[config.mk]
export PLATFORM = asap7
export DESIGN_NAME = slice_serial_sub16
export DESIGN_NICKNAME = d
export VERILOG_FILES = /design/src/rtl/slice_sub_pkg.sv /design/src/rtl/slice_sub4.sv /design/src/rtl/slice_serial_sub16.sv
export SDC_FILE = /design/constraint.sdc
export NUM_CORES = 1
export LEC_CHECK = 0
export ABC_AREA = 1
export ABC_CLOCK_PERIOD_IN_PS = 1120
export BUFFER_PORTS_ARGS = -buffer_cell BUFx3_ASAP7_75t_R
export CAP_MARGIN = 20
export CORE_MARGIN = 3
export CORE_UTILIZATION = 50
export CORNER = TC
export DETAILED_ROUTE_END_ITERATION = 7
export GPL_ROUTABILITY_DRIVEN = 0
export PLACE_DENSITY_LB_ADDON = 0.25
export SETUP_SLACK_MARGIN = 30.0
export SLEW_MARGIN = 20
export SYNTH_ARGS = -nofsm -noshare
export SYNTH_HDL_FRONTEND = slang
export SYNTH_SLANG_ARGS = --single-unit
[constraint.sdc]
# times in ps, capacitances in fF
create_clock -name clk -period 1120 [get_ports clk]
set_input_delay 224 -clock clk [delete_from_list [all_inputs] [get_ports clk]]
set_output_delay 224 -clock clk [all_outputs]
set_load 0.5 [all_outputs]
[src/rtl/slice_sub_pkg.sv]
// Shared types and default sizing for the slice-serial subtractor.
// NSLICE is the number of clock cycles one subtraction spends in RUN.
package slice_sub_pkg;

    typedef enum logic [1:0] {
        IDLE = 2'd0,
        RUN  = 2'd1,
        DONE = 2'd2
    } state_e;

    localparam int DEF_WIDTH = 16;
    localparam int DEF_SLICE = 4;
    localparam int NSLICE    = DEF_WIDTH / DEF_SLICE;

endpackage

[src/rtl/slice_sub4.sv]
// Combinational SLICE-bit subtract slice: a full-adder ripple with b inverted.
// Borrow is carried internally as its complement (carry = ~borrow).
module slice_sub4 #(
    parameter int SLICE = 4
) (
    input  logic [SLICE-1:0] a_s,
    input  logic [SLICE-1:0] b_s,
    input  logic             bin_s,
    output logic [SLICE-1:0] d_s,
    output logic             bout_s
);

    logic [SLICE:0]   c;
    logic [SLICE-1:0] bn;

    assign c[0] = ~bin_s;

    for (genvar i = 0; i < SLICE; i++) begin : g_fa
        assign bn[i]  = ~b_s[i];
        assign d_s[i] = a_s[i] ^ bn[i] ^ c[i];
        assign c[i+1] = (a_s[i] & bn[i]) | (c[i] & (a_s[i] ^ bn[i]));
    end

    assign bout_s = ~c[SLICE];

endmodule

[src/rtl/slice_serial_sub16.sv]
// Multi-cycle subtractor d = a - b - bin, one SLICE-bit slice per clock, LSB first.
// Define SLICE_SUB_OVF_EN to add the signed-overflow output ovf.
//
// state | meaning
// IDLE  | in_ready high, waiting for in_valid to capture operands
// RUN   | one slice per cycle at index cnt, borrow registered between slices
// DONE  | out_valid high, d/bout held until out_ready
module slice_serial_sub16
    import slice_sub_pkg::*;
#(
    parameter int WIDTH = DEF_WIDTH,
    parameter int SLICE = DEF_SLICE
) (
    input  logic             clk,
    input  logic             rst_n,
    input  logic             in_valid,
    output logic             in_ready,
    input  logic [WIDTH-1:0] a,
    input  logic [WIDTH-1:0] b,
    input  logic             bin,
    output logic             out_valid,
    input  logic             out_ready,
    output logic [WIDTH-1:0] d,
    output logic             bout
`ifdef SLICE_SUB_OVF_EN
    ,
    output logic             ovf
`endif
);

    localparam int N_SL  = WIDTH / SLICE;
    localparam int CNT_W = (N_SL > 1) ? $clog2(N_SL) : 1;
    localparam logic [CNT_W-1:0] LAST_CNT = CNT_W'(N_SL - 1);

    localparam logic [1:0] ST_IDLE = IDLE;
    localparam logic [1:0] ST_RUN  = RUN;
    localparam logic [1:0] ST_DONE = DONE;

    logic [1:0]       state_q, state_d;
    logic [CNT_W-1:0] cnt_q, cnt_d;
    logic [WIDTH-1:0] a_q, a_d;
    logic [WIDTH-1:0] b_q, b_d;
    logic             borrow_q, borrow_d;
    logic [WIDTH-1:0] d_q, d_d;
    logic             bout_q, bout_d;
    logic             ovf_q, ovf_d;

    logic [SLICE-1:0] a_s, b_s, d_s;
    logic             bout_s;

    assign a_s = a_q[cnt_q*SLICE +: SLICE];
    assign b_s = b_q[cnt_q*SLICE +: SLICE];

    slice_sub4 #(
        .SLICE (SLICE)
    ) u_slice (
        .a_s    (a_s),
        .b_s    (b_s),
        .bin_s  (borrow_q),
        .d_s    (d_s),
        .bout_s (bout_s)
    );

    always_comb begin
        state_d  = state_q;
        cnt_d    = cnt_q;
        a_d      = a_q;
        b_d      = b_q;
        borrow_d = borrow_q;
        d_d      = d_q;
        bout_d   = bout_q;
        ovf_d    = ovf_q;
        case (state_q)
            ST_IDLE: begin
                if (in_valid) begin
                    a_d      = a;
                    b_d      = b;
                    borrow_d = bin;
                    cnt_d    = '0;
                    state_d  = ST_RUN;
                end
            end
            ST_RUN: begin
                d_d[cnt_q*SLICE +: SLICE] = d_s;
                borrow_d = bout_s;
                if (cnt_q == LAST_CNT) begin
                    // counter parks on the last slice rather than wrapping
                    bout_d  = bout_s;
                    ovf_d   = (a_q[WIDTH-1] != b_q[WIDTH-1]) && (d_s[SLICE-1] != a_q[WIDTH-1]);
                    state_d = ST_DONE;
                end else begin
                    cnt_d = cnt_q + CNT_W'(1);
                end
            end
            ST_DONE: begin
                if (out_ready) begin
                    state_d = ST_IDLE;
                end
            end
            default: state_d = ST_IDLE;
        endcase
    end

    always_ff @(posedge clk or negedge rst_n) begin
        if (!rst_n) begin
            state_q  <= ST_IDLE;
            cnt_q    <= '0;
            a_q      <= '0;
            b_q      <= '0;
            borrow_q <= 1'b0;
            d_q      <= '0;
            bout_q   <= 1'b0;
            ovf_q    <= 1'b0;
        end else begin
            state_q  <= state_d;
            cnt_q    <= cnt_d;
            a_q      <= a_d;
            b_q      <= b_d;
            borrow_q <= borrow_d;
            d_q      <= d_d;
            bout_q   <= bout_d;
            ovf_q    <= ovf_d;
        end
    end

    assign in_ready  = (state_q == ST_IDLE);
    assign out_valid = (state_q == ST_DONE);
    assign d         = d_q;
    assign bout      = bout_q;

`ifdef SLICE_SUB_OVF_EN
    assign ovf = ovf_q;
`else
    logic ovf_unused;
    assign ovf_unused = ovf_q;
`endif

endmodule
# [Word level (Yosys, flattened, before mapping)]
# Index checks and enable logic that the tools add are counted.
[word_totals] ramBits=0 romBits=0 output_inout_bits=19 elab_cells=63 mem_count=0 in_bits=37 latch_bits=0 reg_bits=54
[classes] reduce_logical=7 n_mul=0 div=0 n_bitwise=26 muxes=10 shift=4 n_lt_le_gt_ge=0 n_addsub=2 n_eq_ne=7
[op_table] operator="$neg 4->34" n=1
[op_table] operator="$shift 4x34->16 const A" n=1
[op_table] operator="$shiftx 4x34->16" n=1
[op_table] operator="$shiftx 16x5->4" n=2
[op_table] operator="$bwmux 16" n=1
[op_table] operator="$mux 2" n=5
[op_table] operator="$and 1x1->1" n=8
[op_table] operator="$xor 1x1->1" n=8
[op_table] operator="$ne 2x2->1 const B" n=3
[op_table] operator="$not 1->1" n=6
[op_table] operator="$pmux 2 s3" n=1
[op_table] operator="$reduce_and 2->1" n=3
[op_table] operator="$reduce_and 3->1" n=2
[op_table] operator="$eq 2x2->1 const B" n=2
[op_table] operator="$or 1x1->1" n=4
[op_table] operator="$pmux 2 s2" n=1
[op_table] operator="$add 2x1->2 const B" n=1
[op_table] operator="$eq 2x1->1 const B" n=1
[op_table] operator="$logic_not 2->1" n=1
[op_table] operator="$ne 2x1->1 const B" n=1
[op_table] operator="$pmux 1 s2" n=1
[op_table] operator="$reduce_bool 2->1" n=1
[op_table] operator="$mux 1" n=1

# [Longest topological paths before layout]
# Gate-level depths: netlist (run 1).
[logic_depth] word_depth=13 ltp_mapped=14 mapped_depth_nobuf=13

# [Cells and area by module]
# From an unflattened synthesis (run 1), not the netlist that was laid out.
[hier_totals] hier_cells=296 area_unflattened_um2=42.690
[modules_own_cells] mod="slice_serial_sub16" seq_area_each_um2=20.470 area_each_um2=41.291 instances=1 cells_each=284
[modules_own_cells] mod="slice_sub4" seq_area_each_um2=0.000 area_each_um2=1.400 instances=1 cells_each=12

# [Worst setup path after synthesis (run 1)]
# Ideal clock, no wire load.
[synth_path] kind="register to register" from="register cnt_q[0]" to="register d_q[3], in the netlist d[3]" setup_ps=21.5 n_path_buf=1 arrival_ps=407.4 path_slack_ps=691.0 stages_incl_launch_ff=13 cell_sequence="DFFASRHQNx1 -> BUFx6f -> INVx2 -> NOR2x1 -> AOI22x1 -> NAND2x1 -> FAx1 -> FAx1 -> INVx1 -> FAx1 -> FAx1 -> OR3x1 -> NAND2x1"
[synth_between] elab_chain_len=12
[synth_lines] element="start, declared" line_no="slice_serial_sub16.sv:40" source="logic [CNT_W-1:0] cnt_q, cnt_d;"
[synth_lines] element="start signal, assigned" line_no="slice_serial_sub16.sv:116" source="cnt_q <= cnt_d;"
[synth_lines] element="$shiftx 16x5->4" line_no="slice_serial_sub16.sv:52" source="assign b_s = b_q[cnt_q*SLICE +: SLICE];"
[synth_lines] element="$not 1->1" line_no="slice_sub4.sv:19" source="assign bn[i] = ~b_s[i];"
[synth_lines] element="$xor 1x1->1" line_no="slice_sub4.sv:20, slice_sub4.sv:21"
[synth_lines] element="$and 1x1->1" line_no="slice_sub4.sv:21" source="assign c[i+1] = (a_s[i] & bn[i]) | (c[i] & (a_s[i] ^ bn[i]));"
[synth_lines] element="$or 1x1->1" line_no="slice_sub4.sv:21"
[synth_lines] element="$and 1x1->1" line_no="slice_sub4.sv:21"
[synth_lines] element="$or 1x1->1" line_no="slice_sub4.sv:21"
[synth_lines] element="$and 1x1->1" line_no="slice_sub4.sv:21"
[synth_lines] element="$or 1x1->1" line_no="slice_sub4.sv:21"
[synth_lines] element="$xor 1x1->1" line_no="slice_sub4.sv:20" source="assign d_s[i] = a_s[i] ^ bn[i] ^ c[i];"
[synth_lines] element="$shiftx 4x34->16" line_no="slice_serial_sub16.sv:84" source="d_d[cnt_q*SLICE +: SLICE] = d_s;"
[synth_lines] element="$bwmux 16 *" line_no="slice_serial_sub16.sv:84"
[synth_lines] element="end signal, assigned" line_no="slice_serial_sub16.sv:111" source="d_q <= '0;"
[synth_lines] element="end signal, assigned" line_no="slice_serial_sub16.sv:120" source="d_q <= d_d;"
[synth_lines] element="end, declared" line_no="slice_serial_sub16.sv:44" source="logic [WIDTH-1:0] d_q, d_d;"
# Mark *: on every way between the ends. The rest lies on a longest branch, timed or not.
# A chain may end at the register's enable or synchronous reset.

# [Final worst setup path (run 1)]
# Ends and elaborated chain as after synthesis.

==> results of run 1 <==
-- cells by family after synthesis --
group	share of synthesized area
DFF	0.492
adders and majority gates	0.0196
AOI/OAI and AO/OA	0.194
other	0.00105
buffers and inverters	0.0933
and+or+nand+nor	0.200
-- layout make-up --
class	count	area (um2)
clock buffers	7	0.510
clock inverters	1	0.0729
fillers	448	28.9
inverters	45	2.10
multi-input cells	164	17.2
flip-flops and latches	54	20.5
well taps	64	1.87
tie cells	54	2.36
repair buffers	56	4.90
-- how the worst max path moves through the flow --
stage	from	endpoint	slack (ps)	cells past startpoint
3_3_place_gp	cnt_q[0]$_DFFE_PN0P_	d[3]$_DFFE_PN0P_	632	11
6_report	cnt_q[0]$_DFFE_PN0P_	d[3]$_DFFE_PN0P_	613	11
2_1_floorplan	cnt_q[0]$_DFFE_PN0P_	d[3]$_DFFE_PN0P_	691	12
4_1_cts	cnt_q[0]$_DFFE_PN0P_	d[3]$_DFFE_PN0P_	615	11
3_5_place_dp	cnt_q[0]$_DFFE_PN0P_	d[3]$_DFFE_PN0P_	620	11
5_1_grt	cnt_q[0]$_DFFE_PN0P_	d[3]$_DFFE_PN0P_	594	11
-- synth_stat cells --
cell type,count
DFFASRHQNx1,54
NAND2x1,52
INVx1,40
OA21x2,40
NOR2x1,15
AND3x1,8
AOI22x1,8
OAI21x1,8
OAI22x1,8
BUFx6f,7
OR3x1,5
AO21x1,4
FAx1,4
BUFx4f,3
INVx2,3
AND2x2,2
AOI21x1,2
BUFx2,2
INVx4,2
NAND2x2,2
NOR2x2,2
AO22x1,1
BUFx12f,1
NAND3x2,1
NOR3x1,1
OR2x2,1
TIEHIx1,1
-- stage by stage --
step,setup WS [ps],instances,hold WS (ps)
2_1_floorplan,691,330,67.4
3_3_place_gp,632,437,70.7
3_5_place_dp,620,437,70.2
4_1_cts,615,445,68.0
5_1_grt,594,445,70.0
6_report,613,445,67.3
-- metal layers --
metal,vias to the layer above,track usage,part of all wire
M3,175,0.0794,0.43
M1,1018,-,-
M2,1422,0.0916,0.35
M7,-,0,0
M6,0,0,0
M4,35,0.0318,0.16
M5,0,0.0173,0.056
-- cell usage in the layout, fill, tap and decap left out, drive strengths merged --
cell type and n:
AO22 1, OAI22 8, BUF 63, INV 46
AND2 2, FA 4, AO21 4, NOR2 17
AND3 8, OR3 5, AOI21 2, OAI21 8
NAND2 54, AOI22 8, NOR3 1, OR2 1
NAND3 1, TIEHI 54, DFFASRHQN 54, OA21 40
-- flip-flops by register name (all words and copies together) (netlist names) --
name	count
b_q	16
borrow_q	1
state_q	2
a_q	16
cnt_q	2
bout	1
d	16
-- worst max-delay path, delay by kind of cell (launching register included) --
family	cells	cell delay (ps)
buf+inv	2	49
simple gates	4	127
fa+ha+maj	4	188
flops	1	105
compound gates	1	19
==> reports/qor.yml, run 1 <==
status: "finished clean"
path_class: "flip-flop to flip-flop"
finalHoldViolCount: 0
hp-start: "b_q[10]$_DFFE_PN0P_"
n_antenna_cell: 0
drive_above_1_share: 0.307
drt-pass1-iter-count: 4
timing.slew.headroom: 0.290
grt_max_degree: 67
synth.top_cells.by_area: "DFFASRHQNx1, NAND2x1, OA21x2, INVx1, NOR2x1"
grt.overflow.total: 0
worstHoldEndpoint: "b_q[10]$_DFFE_PN0P_"
htreeDepth: 2
cts_repair_resize_count: 0
drv_cap: 0
syn_area_um2: 41.6
detailed_place_hpwl_um: 667
crit_path_end_kind: "flip-flop"
period_minus_slack_ps: 507
area_growth_pct: 19.0
core.rowCount: 32
drc: 0
path_clk_slew_ps: 46
cts_tree: "built"
cpMaxStageDelayCell: "DFFASRHQNx1"
cts_buffers: 5
die_h_um: 15.1
synth_top_area_frac: 0.492
m4_length_um: 137
antenna_left: 0
startpoint_type: "flip-flop"
finalSetupTns_ps: 0
post-route-period-util: 0.453
r2r-start: "cnt_q[0]$_DFFE_PN0P_"
cp.required_ps: 1162
yosysTopAreaCell: "DFFASRHQNx1"
clock_sinks: 54
synth-seq-cells: 54
post_drt_wl_per_cell_um: 1.87
final_nets: 421
ys_warn_count: 1
pin_count: 56
grt_pass1_vias: 2531
cp_common_cell: "FAx1"
grt_pass1_wl_um: 1310
clock_latency_ps: 58
syn_inst: 277
cp.arrival_ps: 549
wl_m2_um: 288
num_vias: 2650
postCtsHoldBufs: 0
worstHoldPathCells: 2
drt_wl_total_um: 832
drt-vias-per-instance: 5.96
dpl_cell_area_um2: 48.9
timing.fmax_mhz: 1970
wl_m3_um: 359
syn_avg_cell_area_um2: 0.150
io_buffers: 55
fin_skew_ps: 6.44
rsz0062_at_grt: "false"
regToRegSetupSlack_ps: 613
worstMarginPinSlew_ps: 227
grt_use_total: 0.0446
start_util: 0.530
r2r_cells: 11
reg2reg_to: "d[3]$_DFFE_PN0P_"
critPathMaxFanout: 9
synth.distinct_cells: 27
cts_setup_buffers: 0
core_area_um2: 78.4
seq_area_frac_synth: 0.492
design_area_um2: 49.5
drt_iter0_markers: 126
clk_path_buf_depth: 2
holdCritPathClass: "flip-flop to flip-flop"
root_buffer: "BUFx2"
cpPeakStageDelay_ps: 105
worstPathCellList: "NOR2x2 > INVx2 > OAI22x1 > NOR2x1 > FAx1 > FAx1 > INVx1 > FAx1 > FAx1 > OR3x1 > NAND2x1"
die-area_um2: 229
drv_slew: 0
setup_viol: 0
die_w_um: 15.1
final_util: 0.631
Power of run 1 is left out: the tool's default activity adds up to more than one toggle a clock period on the data nets, which glitch-free logic cannot reach.
==> inputs of run 2 (changes only) <==
--- a/config.mk
+++ b/config.mk
@@ -6,7 +6,7 @@
 export NUM_CORES = 1
 export LEC_CHECK = 0
 export ABC_AREA = 1
-export ABC_CLOCK_PERIOD_IN_PS = 1120
+export ABC_CLOCK_PERIOD_IN_PS = 500
 export BUFFER_PORTS_ARGS = -buffer_cell BUFx3_ASAP7_75t_R
 export CAP_MARGIN = 20
 export CORE_MARGIN = 3
==> constraint.sdc (replaced) <==
# times in ps, capacitances in fF
create_clock -name clk -period 500 [get_ports clk]
set_input_delay 100 -clock clk [delete_from_list [all_inputs] [get_ports clk]]
set_output_delay 100 -clock clk [all_outputs]
set_load 0.5 [all_outputs]
==> run 2 against run 1 <==
Effect of this change:
- hold slack got worse by 18 ps
- wire length rose by 0.24%
- maximum frequency rose by 14%
- register-to-register slack got worse by 560 ps
- first-iteration DRC count fell by 22%
- non-clock buffer count rose by 7
- cell count rose by 1.3%
- global-route usage barely moved
- design area rose by 1.4%
==> reports/qor.yml, run 2 (same netlist as run 1, synthesis figures left out) <==
status: "finished clean"
routed.top_layer: "M5"
wl_m3_um: 366
regToRegSetupSlack_ps: 57
post-route-period-util: 0.887
io_buffers: 55
clock_latency_ps: 58
critical_path.startpoint: "cnt_q[0]$_DFFE_PN0P_"
rsz0062_at_grt: "false"
drt_wl_total_um: 834
wl_m2_um: 297
cpMaxStageDelayCell: "DFFASRHQNx1"
cts_repair_resize_count: 0
r2r-start: "cnt_q[0]$_DFFE_PN0P_"
grt.overflow.total: 0
cp.arrival_ps: 486
period_minus_slack_ps: 443
clock_sinks: 54
cts_tree: "built"
setup_viol: 0
drt_iter0_markers: 98
endpoint: "d[3]$_DFFE_PN0P_"
post_drt_wl_per_cell_um: 1.85
drt-pass1-iter-count: 4
holdCritPathClass: "input port to asynchronous set/reset pin"
path_clk_slew_ps: 47
grt_pass1_vias: 2540
start_util: 0.530
critPathMaxFanout: 8
antenna_left: 0
postCtsHoldBufs: 0
clk_path_buf_depth: 2
m4_length_um: 127
drv_slew: 0
startpoint_type: "flip-flop"
htreeDepth: 2
path_class: "flip-flop to flip-flop"
cts_setup_buffers: 0
final_nets: 428
final_common_cell: "BUFx3"
drt-vias-per-instance: 5.91
cp.required_ps: 543
finalSetupTns_ps: 0
timing.fmax_mhz: 2260
core_area_um2: 78.4
dp.cells: 444
drive_above_1_share: 0.318
worstMarginPinSlew_ps: 192
reg2reg_to: "d[3]$_DFFE_PN0P_"
die_w_um: 15.1
drc: 0
root_buffer: "BUFx2"
worstPathCellList: "NOR2x2 > INVx2 > OAI22x1 > NOR2x1 > FAx1 > FAx1 > INVx1 > FAx1 > FAx1 > BUFx3 > OR3x1 > NAND2x1"
timing.slew.headroom: 0.402
grt_max_degree: 67
num_vias: 2665
die-area_um2: 229
crit_path_end_kind: "flip-flop"
fin_skew_ps: 6.10
die_h_um: 15.1
core.rowCount: 32
n_antenna_cell: 0
cpPeakStageDelay_ps: 106
area_growth_pct: 20.7
grt_use_total: 0.0447
cts_buffers: 5
grt_pass1_wl_um: 1310
pin_count: 56
layout_common_cells: "BUFx3, DFFASRHQNx1, TIEHIx1"
cp_common_cell: "FAx1"
final_cells: 451
r2r_cells: 12
detailed_place_hpwl_um: 659
drv_cap: 0
finalHoldViolCount: 0
==> run 2: cell types whose count changed in the layout (fill, tap and decap cells not counted) <==
cell	delta
BUFx3	+6
BUFx2	-2
BUFx6f	+1
BUFx8	+1
==> run 2: per-layer routing <==
layer / vias to the layer above / GRT usage
M2: 1437 / 0.0970
M7: - / 0
M1: 1030 / -
M6: 0 / 0
M4: 28 / 0.0304
M3: 170 / 0.0769
M5: 0 / 0.0162
==> run 2: worst min path at each step <==
| stage | startpoint | endpoint | slack, ps | cells after the start |
|---|---|---|---|---|
| 2_1_floorplan | d[0]$_DFFE_PN0P_ | d[0]$_DFFE_PN0P_ | 67 | 2 |
| 3_5_place_dp | d[2]$_DFFE_PN0P_ | d[2]$_DFFE_PN0P_ | 70 | 2 |
| 6_report | rst_n | d[13]$_DFFE_PN0P_ | 50 | 1 |
| 4_1_cts | b[6] | b_q[6]$_DFFE_PN0P_ | 52 | 2 |
| 3_3_place_gp | d[0]$_DFFE_PN0P_ | d[0]$_DFFE_PN0P_ | 71 | 2 |
| 5_1_grt | b[6] | b_q[6]$_DFFE_PN0P_ | 47 | 2 |
==> run 2: through the flow <==
stage	area [um2]	worst slack (ps)	util	hold WS [ps]
floorplan	43.9	71.0	-	67.4
global placement	49.5	69.3	0.632	70.9
detailed placement	49.5	60.8	0.632	70.0
CTS	50.2	53.7	0.640	51.5
global route	50.2	38.5	0.640	47.0
finish	50.2	56.7	0.640	49.7
==> run 2: cell type report <==
cell class                 count  area, um2
fill                         438       28.2
sequential                    54       20.5
multi-input combinational    164       17.2
timing repair buffer          63       5.57
tie                           54       2.36
inverter                      45       2.10
tap                           64       1.87
clock buffer                   6      0.539
clock inverter                 1     0.0729
==> run 2: worst max-delay path: cells and delay by family, from the launching register on <==
kind / cells / cell delay [ps]
AO/OA/AOI/OAI: 1 / 18
adder cells (fa/ha/maj): 4 / 135
buffers and inverters: 3 / 72
flip-flops: 1 / 106
AND/OR/NAND/NOR: 4 / 96
Power of run 2 is left out for the same reason.
==> inputs of run 3 (changes only) <==
--- a/config.mk
+++ b/config.mk
@@ -9,7 +9,6 @@
 export ABC_CLOCK_PERIOD_IN_PS = 500
 export BUFFER_PORTS_ARGS = -buffer_cell BUFx3_ASAP7_75t_R
 export CAP_MARGIN = 20
-export CORE_MARGIN = 3
 export CORE_UTILIZATION = 50
 export CORNER = TC
 export DETAILED_ROUTE_END_ITERATION = 7
==> run 3 against run 2 <==
Effect of this change:
- cell count increased by 0.67%
- wire length down 13%
- maximum frequency decreased by 0.62%
- register-to-register slack got worse by 3 ps
- hold slack better by 1.6 ps
- critical path depth shrank 1
- core utilization shrank 1.6 points
- non-clock buffer count is the same
- critical path type unchanged
- via count decreased by 1.2%
- first-iteration DRC count shrank 4.1%
==> reports/qor.yml, run 3 (same netlist as run 1, synthesis figures left out) <==
status: "finished clean"
htreeDepth: 2
drt_iter0_markers: 94
cp.arrival_ps: 487
final_util: 0.624
root_buffer: "BUFx2"
grt_use_m2: 0.178
num_vias: 2634
grt_use_total: 0.0757
regToRegSetupSlack_ps: 54
cp_common_cell: "FAx1"
crit_path_end_kind: "flip-flop"
cpPeakStageDelay_ps: 106
critPathMaxFanout: 9
path_class: "flip-flop to flip-flop"
timing.slew.headroom: 0.461
drc: 0
crit_family: "adder cells"
drt-vias-per-instance: 5.80
holdCritPathClass: "input port to flip-flop"
grt.overflow.total: 0
r2r_cells: 11
n_antenna_cell: 0
crit_cells: 11
io_buffers: 55
r2r-start: "cnt_q[0]$_DFFE_PN0P_"
clock_sinks: 54
setup_viol: 0
timing.fmax_mhz: 2240
m3_usage: 0.144
core.rowCount: 33
critPathBufInv: 2
start_util: 0.514
wl_m3_um: 348
final_nets: 428
grt_max_degree: 55
finalHoldViolCount: 0
final_common_cell: "BUFx3"
postCtsHoldBufs: 0
core_area_um2: 80.8
drt-pass1-iter-count: 4
worstPathCellList: "AND2x2 > AOI22x1 > NAND2x1 > FAx1 > FAx1 > INVx1 > FAx1 > FAx1 > BUFx3 > OR3x1 > NAND2x1"
antenna_left: 0
grt-busiest-layer: "M2"
final_cells: 454
post-route-period-util: 0.892
finalSetupTns_ps: 0
reg2reg_to: "d[3]$_DFFE_PN0P_"
drv_cap: 0
use_m4: 0.0297
wl_m2_um: 266
m4_length_um: 87
cts_buffers: 5
fin_skew_ps: 6.77
drt_wl_total_um: 728
rsz0062_at_grt: "false"
clock_latency_ps: 59
critical_path.startpoint: "cnt_q[0]$_DFFE_PN0P_"
cts_tree: "built"
die-area_um2: 124
detailed_place_hpwl_um: 552
drv_slew: 0
worstMarginPinSlew_ps: 172
area_growth_pct: 21.3
clk_path_buf_depth: 2
period_minus_slack_ps: 446
startpoint_type: "flip-flop"
drive_above_1_share: 0.320
cts_repair_resize_count: 0
die_h_um: 11.1
cts_setup_buffers: 0
grt_pass1_wl_um: 1220
post_drt_wl_per_cell_um: 1.60
endpoint: "d[3]$_DFFE_PN0P_"
cp.required_ps: 541
die_w_um: 11.1
layout_common_cells: "BUFx3, DFFASRHQNx1, TIEHIx1"
cpMaxStageDelayCell: "DFFASRHQNx1"
path_clk_slew_ps: 48
grt_pass1_vias: 2577
pin_count: 56
dp.cells: 446
[run 3: how the worst min path moves through the flow]
stage / endpoint / slack (ps) / startpoint / cells after the start
final: b_q[13]$_DFFE_PN0P_ / 51 / b[13] / 2
after global routing: b_q[13]$_DFFE_PN0P_ / 48 / b[13] / 2
after detailed placement: b_q[9]$_DFFE_PN0P_ / 71 / b_q[9]$_DFFE_PN0P_ / 2
after global placement: d[0]$_DFFE_PN0P_ / 71 / d[0]$_DFFE_PN0P_ / 2
after CTS: b_q[13]$_DFFE_PN0P_ / 52 / b[13] / 2
after floorplan: d[0]$_DFFE_PN0P_ / 67 / d[0]$_DFFE_PN0P_ / 2
[run 3: routing by layer]
metal,share of wire,vias to the layer above
M1,-,1031
M6,0,0
M3,0.48,160
M2,0.37,1418
M7,0,-
M4,0.12,25
M5,0.036,0
[run 3: area by class of cell]
cell class / count / area (um2)
flip-flops and latches: 54 / 20.5
tie cells: 54 / 2.36
clock buffers: 8 / 0.816
fillers: 480 / 30.4
inverters: 45 / 2.10
repair buffers: 63 / 5.57
multi-input cells: 164 / 17.2
well taps: 66 / 1.92
[run 3: through the flow]
step	instance area, um2	setup WS (ps)	hold WS, ps
3_3_place_gp	49.6	71.8	70.9
2_1_floorplan	43.9	71.0	67.4
4_1_cts	50.4	52.8	51.6
3_5_place_dp	49.6	58.3	70.6
6_report	50.4	53.9	51.3
5_1_grt	50.4	42.8	48.0
Power of run 3 is left out for the same reason.
